$ cat config.mk
export PLATFORM = ihp-sg13g2
export DESIGN_NAME = pc_stack_unit
export DESIGN_NICKNAME = d
export VERILOG_FILES = /design/src/rtl/pc_pkg.sv /design/src/rtl/pc_ret_stack.sv /design/src/rtl/pc_stack_unit.sv
export SDC_FILE = /design/constraint.sdc
export NUM_CORES = 1
export LEC_CHECK = 0
export BUFFER_PORTS_ARGS = -buffer_cell sg13g2_buf_2
export CAP_MARGIN = 20
export CORE_UTILIZATION = 25
export DETAILED_ROUTE_END_ITERATION = 10
export SYNTH_ARGS = -nofsm -noshare
export SYNTH_HDL_FRONTEND = slang
export SYNTH_SLANG_ARGS = --single-unit
$ cat constraint.sdc
create_clock -name clk -period 1.5 [get_ports clk]
set_input_delay 0.3 -clock clk [delete_from_list [all_inputs] [get_ports clk]]
set_output_delay 0.3 -clock clk [all_outputs]
set_load 0.005 [all_outputs]
$ cat src/rtl/pc_pkg.sv
// Shared definitions for the program-counter / return-stack unit:
// operation encodings and a width helper used by the divider.
package pc_pkg;

    typedef enum logic [2:0] {
        NEXT   = 3'd0,
        JUMP   = 3'd1,
        BRANCH = 3'd2,
        CALL   = 3'd3,
        RET    = 3'd4,
        HOLD   = 3'd5
    } pc_op_e;

    localparam int OP_W = 3;

    // Counter width that stays legal (>= 1 bit) for a modulus of 1.
    function automatic int cnt_width(input int modulus);
        return (modulus <= 1) ? 1 : $clog2(modulus);
    endfunction

endpackage

$ cat src/rtl/pc_ret_stack.sv
// LIFO return-address stack: one push or pop per cycle, occupancy flags
// derived from the registered pointer, top entry readable without latency.
module pc_ret_stack #(
    parameter int PC_W        = 8,
    parameter int STACK_DEPTH = 4
) (
    input  logic            clk,
    input  logic            rst,
    input  logic            push,
    input  logic            pop,
    input  logic [PC_W-1:0] din,
    output logic [PC_W-1:0] dout,
    output logic            full,
    output logic            empty
);

    localparam int PTR_W = $clog2(STACK_DEPTH);

    logic [PTR_W:0]   count_reg;
    logic [PC_W-1:0]  mem_reg [STACK_DEPTH];
    logic [PTR_W-1:0] wr_idx;
    logic [PTR_W-1:0] top_idx;
    logic             full_int;
    logic             empty_int;
    logic             do_push;
    logic             do_pop;

    assign wr_idx    = count_reg[PTR_W-1:0];
    assign top_idx   = wr_idx - PTR_W'(1);
    assign full_int  = (count_reg == (PTR_W+1)'(STACK_DEPTH));
    assign empty_int = (count_reg == '0);
    assign do_push   = rst && push && !full_int;
    assign do_pop    = rst && pop && !empty_int;

    always_ff @(posedge clk) begin
        if (!rst) begin
            count_reg <= '0;
        end else if (do_push) begin
            count_reg <= count_reg + 1'b1;
        end else if (do_pop) begin
            count_reg <= count_reg - 1'b1;
        end
    end

    // Contents are never cleared; only the pointer decides what is valid.
    for (genvar gi = 0; gi < STACK_DEPTH; gi++) begin : g_entry
        always_ff @(posedge clk) begin
            if (do_push && (wr_idx == PTR_W'(gi))) begin
                mem_reg[gi] <= din;
            end
        end
    end

    // The popped address must be usable in the same tick, so the top is read asynchronously.
    assign dout  = mem_reg[top_idx];
    assign full  = full_int;
    assign empty = empty_int;

endmodule

$ cat src/rtl/pc_stack_unit.sv
// Program counter with clock-enable divider and a call/return stack.
// Operations are sampled only in the tick cycle; all outputs are registered state.
module pc_stack_unit
    import pc_pkg::*;
#(
    parameter int PC_W        = 8,
    parameter int PC_INCR     = 1,
    parameter int DIV_CNT     = 4,
    parameter int STACK_DEPTH = 4
) (
    input  logic            clk,
    input  logic            rst,
    input  logic [OP_W-1:0] op,
    input  logic [PC_W-1:0] target,
    input  logic [PC_W-1:0] offset,
    input  logic            cond,
    output logic [PC_W-1:0] pc,
    output logic            tick,
    output logic            stack_empty,
    output logic            stack_full,
    output logic            err,
    output logic [PC_W-1:0] addr_led
);

    localparam int               CNT_W    = cnt_width(DIV_CNT);
    localparam logic [CNT_W-1:0] CNT_LAST = CNT_W'(DIV_CNT - 1);
    localparam logic [PC_W-1:0]  INCR     = PC_W'(PC_INCR);

    logic [CNT_W-1:0] cnt_reg;
    logic             tick_reg;
    logic [PC_W-1:0]  pc_reg;
    logic [PC_W-1:0]  pc_next;
    logic             err_reg;
    logic             err_next;
    logic [PC_W-1:0]  seq_pc;
    logic             push;
    logic             pop;
    logic [PC_W-1:0]  stk_dout;
    logic             stk_full;
    logic             stk_empty;

    assign seq_pc = pc_reg + INCR;

    // tick is registered off the terminal count so it is low in reset even
    // when DIV_CNT is 1, and the first tick lands DIV_CNT edges after release.
    always_ff @(posedge clk) begin
        if (!rst) begin
            cnt_reg  <= '0;
            tick_reg <= 1'b0;
            pc_reg   <= '0;
            err_reg  <= 1'b0;
        end else begin
            cnt_reg  <= (cnt_reg == CNT_LAST) ? '0 : cnt_reg + 1'b1;
            tick_reg <= (cnt_reg == CNT_LAST);
            if (tick_reg) begin
                pc_reg  <= pc_next;
                err_reg <= err_next;
            end
        end
    end

    always_comb begin
        pc_next  = pc_reg;
        err_next = err_reg;
        push     = 1'b0;
        pop      = 1'b0;
        case (op)
            NEXT:   pc_next = seq_pc;
            JUMP:   pc_next = target;
            BRANCH: pc_next = cond ? (pc_reg + offset) : seq_pc;
            CALL: begin
                if (stk_full) begin
                    err_next = 1'b1;
                end else begin
                    push    = tick_reg;
                    pc_next = target;
                end
            end
            RET: begin
                if (stk_empty) begin
                    err_next = 1'b1;
                end else begin
                    pop     = tick_reg;
                    pc_next = stk_dout;
                end
            end
            default: ;
        endcase
    end

    pc_ret_stack #(
        .PC_W        (PC_W),
        .STACK_DEPTH (STACK_DEPTH)
    ) u_ret_stack (
        .clk   (clk),
        .rst   (rst),
        .push  (push),
        .pop   (pop),
        .din   (seq_pc),
        .dout  (stk_dout),
        .full  (stk_full),
        .empty (stk_empty)
    );

    assign pc          = pc_reg;
    assign addr_led    = pc_reg;
    assign tick        = tick_reg;
    assign err         = err_reg;
    assign stack_empty = stk_empty;
    assign stack_full  = stk_full;

endmodule
==> results of run 1 <==
-- worst register-to-register path: cells and delay by family (launching register included) --
family / cells / stage delay [ps]
flops: 1 / 270
compound gates: 2 / 220
buf+inv: 3 / 500
simple gates: 3 / 270
-- power breakdown --
group | internal (mW) | switching, mW
logic | 0.0527 | 0.0812
clock network | 0.443 | 0.319
registers | 1.74 | 0.0143
total | 2.24 | 0.414
-- how the worst min path moves through the flow --
stage            endpoint  slack, ps
6_report       cnt_reg[0]        280
4_1_cts        cnt_reg[0]        280
5_1_grt        cnt_reg[0]        290
3_5_place_dp   cnt_reg[0]        280
2_1_floorplan  cnt_reg[0]        260
3_3_place_gp   cnt_reg[0]        270
-- through the flow --
stage	setup TNS (ps)	std cells	power [mW]	instance area, µm²	util, %
floorplan	0	363	1.85	5510	-
global placement	0	419	1.90	5860	29.2
detailed placement	-4.78	419	1.90	5860	29.2
CTS	0	429	2.66	6080	30.3
global route	0	432	2.73	6100	30.4
finish	0	432	2.65	6100	30.4
-- cells in the mapped netlist, types with 2 or more instances --
| library cell | n |
|---|---|
| mux4_1 | 8 |
| nor2_1 | 49 |
| nand3_1 | 5 |
| nand4_1 | 4 |
| a21oi_1 | 46 |
| and3_1 | 5 |
| nor3_1 | 3 |
| buf_8 | 5 |
| inv_1 | 11 |
| a221oi_1 | 4 |
| a22oi_1 | 8 |
| dfrbpq_1 | 47 |
| buf_4 | 7 |
| nand3b_1 | 3 |
| and2_1 | 8 |
| o21ai_1 | 26 |
| nand2b_1 | 3 |
| xor2_1 | 7 |
| or4_1 | 2 |
| nor4_1 | 2 |
| nand2_1 | 18 |
| or2_1 | 4 |
| a21o_1 | 2 |
| mux2_1 | 5 |
| xnor2_1 | 9 |
| buf_1 | 11 |
| buf_2 | 7 |
-- layer usage --
metal   GRT usage (%)  share of wire [%]
Metal2           12.0                 53
Metal3           6.59                 42
Metal4         0.0141                4.6
Metal5              0                  0
-- kinds of logic (layout without fill, tap and decap cells) --
| kind of cell | count (synthesis) | count (layout) | share of synthesized area (%) |
|---|---|---|---|
| DFF | 47 | 47 | 44.5 |
| other | 1 | 47 | 0.140 |
| AOI/OAI and AO/OA | 87 | 87 | 16.2 |
| muxes | 13 | 13 | 7.64 |
| xor gates and xnor gates | 16 | 16 | 4.49 |
| and+or+nand+nor | 112 | 112 | 18.9 |
| buffers and inverters | 41 | 110 | 8.17 |
-- layout make-up --
class	count	area, µm²	area share, %
multi-input combinational	228	2440	40.0
timing repair buffer	89	737	12.1
clock buffer	9	212	3.48
inverter	11	59.9	0.982
clock inverter	1	5.44	0.0892
tie	47	341	5.59
sequential	47	2300	37.7
-- what timing repair did --
item	in CTS	in global routing
endpoints found under the setup margin	0	3
gates resized for setup	0	0
setup buffers	0	3
==> results.py, run 1 <==
metrics = {
    "critical_path": {
        "max_stage_delay_ps": 270,
        "timing.critical_path.buf_inv": 3,
        "worstSetupStartpointType": "register",
        "crit_path_top_delay_cell": "dfrbpq_1",
        "crit_type": "reg -> reg",
        "cp_max_fo": 8,
        "required_ps": 1540,
        "r2r_cells": 8,
        "crit_start": "u_ret_stack.count_reg[2]",
        "critPathCapture": "addr_led[0]",
        "crit_family": "buffers and inverters",
        "cp-end-kind": "register",
        "rr_startpoint": "u_ret_stack.count_reg[2]",
        "r2r_slack_ps": 120,
        "arrival_ps": 1430,
        "crit_cells": 8,
        "worstPathCellList": "nor3_2 > or2_1 > a221oi_1 > buf_2 > buf_1 > buf_1 > o21ai_1 > nor2_1",
        "crit_path_frequent_cell": "buf_1",
        "r2r_end": "addr_led[0]",
    },
    "min_path": {
        "hp-class": "reg -> reg",
        "hold_start": "cnt_reg[0]",
        "hold_depth": 1,
    },
    "timing": {
        "slew_headroom_pct": 83.8,
        "whs_ps": 279,
        "drv_fanout": 0,
        "skew_ps": 4.28,
        "slew_violations": 0,
        "period_minus_slack_ps": 1380,
        "setup_slack_ps": 117,
        "rsz0062_at_grt": "false",
        "tightest_slew_ps": 406,
        "hold_viol_final": 0,
        "final-setup-viol-count": 0,
        "fmaxAchievable_mhz": 723,
        "finalCritPeriodShare_pct": 92.2,
    },
    "synth": {
        "ys_top_cells_by_area": "dfrbpq_1 (44%), a21oi_1 (8.1%), nor2_1 (6.9%)",
        "synth_seq_cells": 47,
        "ys_types": 35,
        "ys_seq_area_share_pct": 44.5,
        "syn_area_um2": 5170,
        "synth_area_leader_cell": "dfrbpq_1",
        "syn_inst": 317,
        "yosysWarnings": 1,
        "synth_top_area_share_pct": 44.5,
        "syn_area_per_cell_um2": 16.3,
        "ys.flop_type": "dfrbpq_1",
    },
    "floorplanning": {
        "die-area_um2": 32000,
        "rows": 37,
        "start_util_pct": 25.8,
        "die_y_um": 179,
        "fp.dieW_um": 179,
        "core-area_um2": 20100,
        "tap_cells": 0,
        "ios": 42,
    },
    "clocking": {
        "numCtsBuffers": 9,
        "clockRootBuffer": "buf_8",
        "cts_hold_buf": 0,
        "cts_sinks": 47,
        "cts_tree": "built",
        "clk_latency_ps": 180,
        "clkTransAtPathRegs_ps": 30,
        "h-tree-depth": 3,
        "cts_buffer_depth": 2,
    },
    "drt": {
        "metal3_length_mm": 4.39,
        "metal2Wirelength_mm": 5.50,
        "ant_nets": 0,
        "drc": 0,
        "routedWlPerCell_um": 24.0,
        "vias": 2558,
        "routed_wl_mm": 10.4,
        "first_iter_violations": 192,
        "wl_metal4_um": 473,
        "first_pass_iters": 5,
        "via_per_inst": 5.92,
    },
    "cells_and_area": {
        "insertedDiodeCount": 0,
        "fin_nets": 455,
        "area_delta_synth_final_pct": 17.9,
        "most-common-layout-cells": "buf_2 (50), nor2_1 (49), dfrbpq_1 (47), tiehi (47), a21oi_1 (46)",
        "largest_register_ffs": 32,
        "final_common_cell": "buf_2",
        "nFillCells": 1370,
        "drive_gt1_share_pct": 14.6,
    },
    "power_and_ir_drop": {
        "power_density_nw_per_um2": 435,
        "leakage_nw": 891,
        "ir_worst_vdd_mv": 4.25,
    },
    "place": {
        "routabilityCongestion": 0.438,
        "dp_hpwl_mm": 8.39,
        "io_buffers": 41,
        "pre_cts_slack_ps": -4.78,
    },
    "grt": {
        "grt_max_degree": 9,
        "grt_pass1_wl_mm": 16.3,
        "antenna_found_initial": 0,
        "grt.overflow.total": 0,
        "grt_pass1_vias": 2499,
        "grt.total_usage_pct": 4.51,
    },
    "run_status": {
        "status": "finished clean",
    },
    "job": {
        "maxCapViolCount": 0,
    },
}
No activity file was read; power rests on OpenSTA's default activity.
==> inputs of run 2 (changes only) <==
--- a/config.mk
+++ b/config.mk
@@ -9,6 +9,7 @@
 export CAP_MARGIN = 20
 export CORE_UTILIZATION = 25
 export DETAILED_ROUTE_END_ITERATION = 10
+export RECOVER_POWER = 50
 export SYNTH_ARGS = -nofsm -noshare
 export SYNTH_HDL_FRONTEND = slang
 export SYNTH_SLANG_ARGS = --single-unit
==> results.py, run 2 (synthesis results as in run 1) <==
metrics = {
    "run_status": {
        "status": "finished clean",
    },
    "cells_and_area": {
        "area_delta_synth_final_pct": 17.2,
        "final_common_cell": "buf_1",
        "register_area_um2": 2300,
        "nFillCells": 1381,
        "drive_gt1_share_pct": 9.95,
        "insertedDiodeCount": 0,
        "most-common-layout-cells": "buf_1 (59), nor2_1 (49), dfrbpq_1 (47), tiehi (47), a21oi_1 (46)",
        "final_cells": 432,
        "multiInputGateArea_um2": 2440,
        "largest_register_ffs": 32,
        "fin_nets": 455,
    },
    "power_and_ir_drop": {
        "leakage_nw": 891,
        "pwr-share-comb_pct": 5.0,
        "switching_share_pct": 15.6,
        "switchingPower_mw": 0.415,
        "ir_worst_vdd_mv": 4.25,
        "p_clk_share_pct": 28.8,
        "p_int_mw": 2.23,
        "seq_power_share_pct": 66.2,
        "power_density_nw_per_um2": 437,
    },
    "min_path": {
        "hold_path_end": "cnt_reg[0]",
        "hold_start": "cnt_reg[0]",
        "hold_depth": 1,
        "hp-class": "reg -> reg",
    },
    "timing": {
        "fmaxAchievable_mhz": 718,
        "finalCritPeriodShare_pct": 92.9,
        "slew_headroom_pct": 84.0,
        "final-setup-viol-count": 0,
        "rsz0062_at_grt": "false",
        "setup_tns_ps": 0,
        "tightest_slew_ps": 402,
        "hold_viol_final": 0,
        "whs_ps": 279,
        "slew_violations": 0,
        "period_minus_slack_ps": 1390,
        "setup_slack_ps": 107,
        "skew_ps": 4.11,
        "drv_fanout": 0,
    },
    "critical_path": {
        "r2r_end": "addr_led[0]",
        "r2r_slack_ps": 110,
        "cp-end-kind": "register",
        "worstSetupStartpointType": "register",
        "rr_startpoint": "u_ret_stack.count_reg[2]",
        "arrival_ps": 1430,
        "required_ps": 1540,
        "cp_max_fo": 8,
        "crit_type": "reg -> reg",
        "r2r_cells": 8,
    },
    "place": {
        "io_buffers": 41,
        "pre_cts_slack_ps": -4.78,
        "place_inst": 419,
        "dp_hpwl_mm": 8.39,
        "routabilityCongestion": 0.438,
    },
    "grt": {
        "grt.total_usage_pct": 4.51,
        "grt.overflow.total": 0,
        "antenna_found_initial": 0,
        "grt_pass1_wl_mm": 16.3,
        "grt_pass1_vias": 2499,
        "grt_max_degree": 9,
    },
    "clocking": {
        "h-tree-depth": 3,
        "cts_hold_buf": 0,
        "cts_buffer_depth": 2,
        "numCtsBuffers": 9,
        "clockRootBuffer": "buf_8",
        "cts_tree": "built",
        "cts_sinks": 47,
        "clkTransAtPathRegs_ps": 30,
        "clk_latency_ps": 180,
    },
    "floorplanning": {
        "tap_cells": 0,
        "start_util_pct": 25.8,
        "die_y_um": 179,
        "ios": 42,
        "fp.dieW_um": 179,
        "core-area_um2": 20100,
        "rows": 37,
        "die-area_um2": 32000,
    },
    "drt": {
        "vias": 2576,
        "drc": 0,
        "first_pass_iters": 4,
        "routedWlPerCell_um": 23.9,
        "first_iter_violations": 166,
        "ant_nets": 0,
        "routed_wl_mm": 10.3,
        "via_per_inst": 5.96,
    },
    "job": {
        "maxCapViolCount": 0,
    },
}
==> run 2: cell types whose count changed in the layout (fill, tap and decap cells not counted) <==
cell and change:
buf_2 -20, buf_1 +20
==> run 2: repair_timing <==
action / in CTS / in global routing
endpoints found under the setup margin: 0 / 3
gates resized for setup: 0 / 0
setup buffers: 0 / 3
==> run 2: stage by stage <==
stage | util [%] | area (µm²) | power [mW]
floorplan | - | 5510 | 1.85
global placement | 29.2 | 5860 | 1.90
detailed placement | 29.2 | 5860 | 1.90
CTS | 30.3 | 6080 | 2.66
global route | 30.2 | 6060 | 2.73
finish | 30.2 | 6060 | 2.65
==> run 2: per-layer routing <==
layer / routed length, µm / share of wire, % / track usage [%]
Metal2: 5440 / 53 / 12.0
Metal3: 4370 / 42 / 6.59
Metal4: 486 / 4.7 / 0.0141
Metal5: 46 / 0.44 / 0
==> run 2: power by group through the flow <==
stage | Combinational (mW) | Clock [mW] | Sequential, mW
2_1_floorplan | 0.0842 | 0 | 1.76
3_3_place_gp | 0.127 | 0 | 1.77
3_5_place_dp | 0.131 | 0 | 1.77
4_1_cts | 0.132 | 0.777 | 1.75
5_1_grt | 0.150 | 0.826 | 1.76
6_report | 0.132 | 0.763 | 1.75
==> run 2: area by class of cell <==
class	count	area share (%)
flip-flops and latches	47	38.0
clock inverters	1	0.0898
repair buffers	89	11.5
clock buffers	9	3.50
multi-input cells	228	40.3
inverters	11	0.987
tie cells	47	5.63
==> run 2: how the worst max path moves through the flow <==
stage / from / to / cells after the start
4_1_cts: addr_led[1] / addr_led[7] / 7
3_3_place_gp: offset[1] / addr_led[5] / 9
2_1_floorplan: op[0] / u_ret_stack.mem_reg[2][4] / 10
5_1_grt: u_ret_stack.count_reg[2] / addr_led[0] / 8
6_report: u_ret_stack.count_reg[2] / addr_led[0] / 8
3_5_place_dp: offset[1] / addr_led[7] / 8
==> run 2: worst max-delay path, stage by stage, from the launching register on <==
cell	delay [ps]
dfrbpq_1	270
nor3_2	80
or2_1	110
a221oi_1	150
buf_2	160
buf_1	190
buf_1	140
o21ai_1	70
nor2_1	90
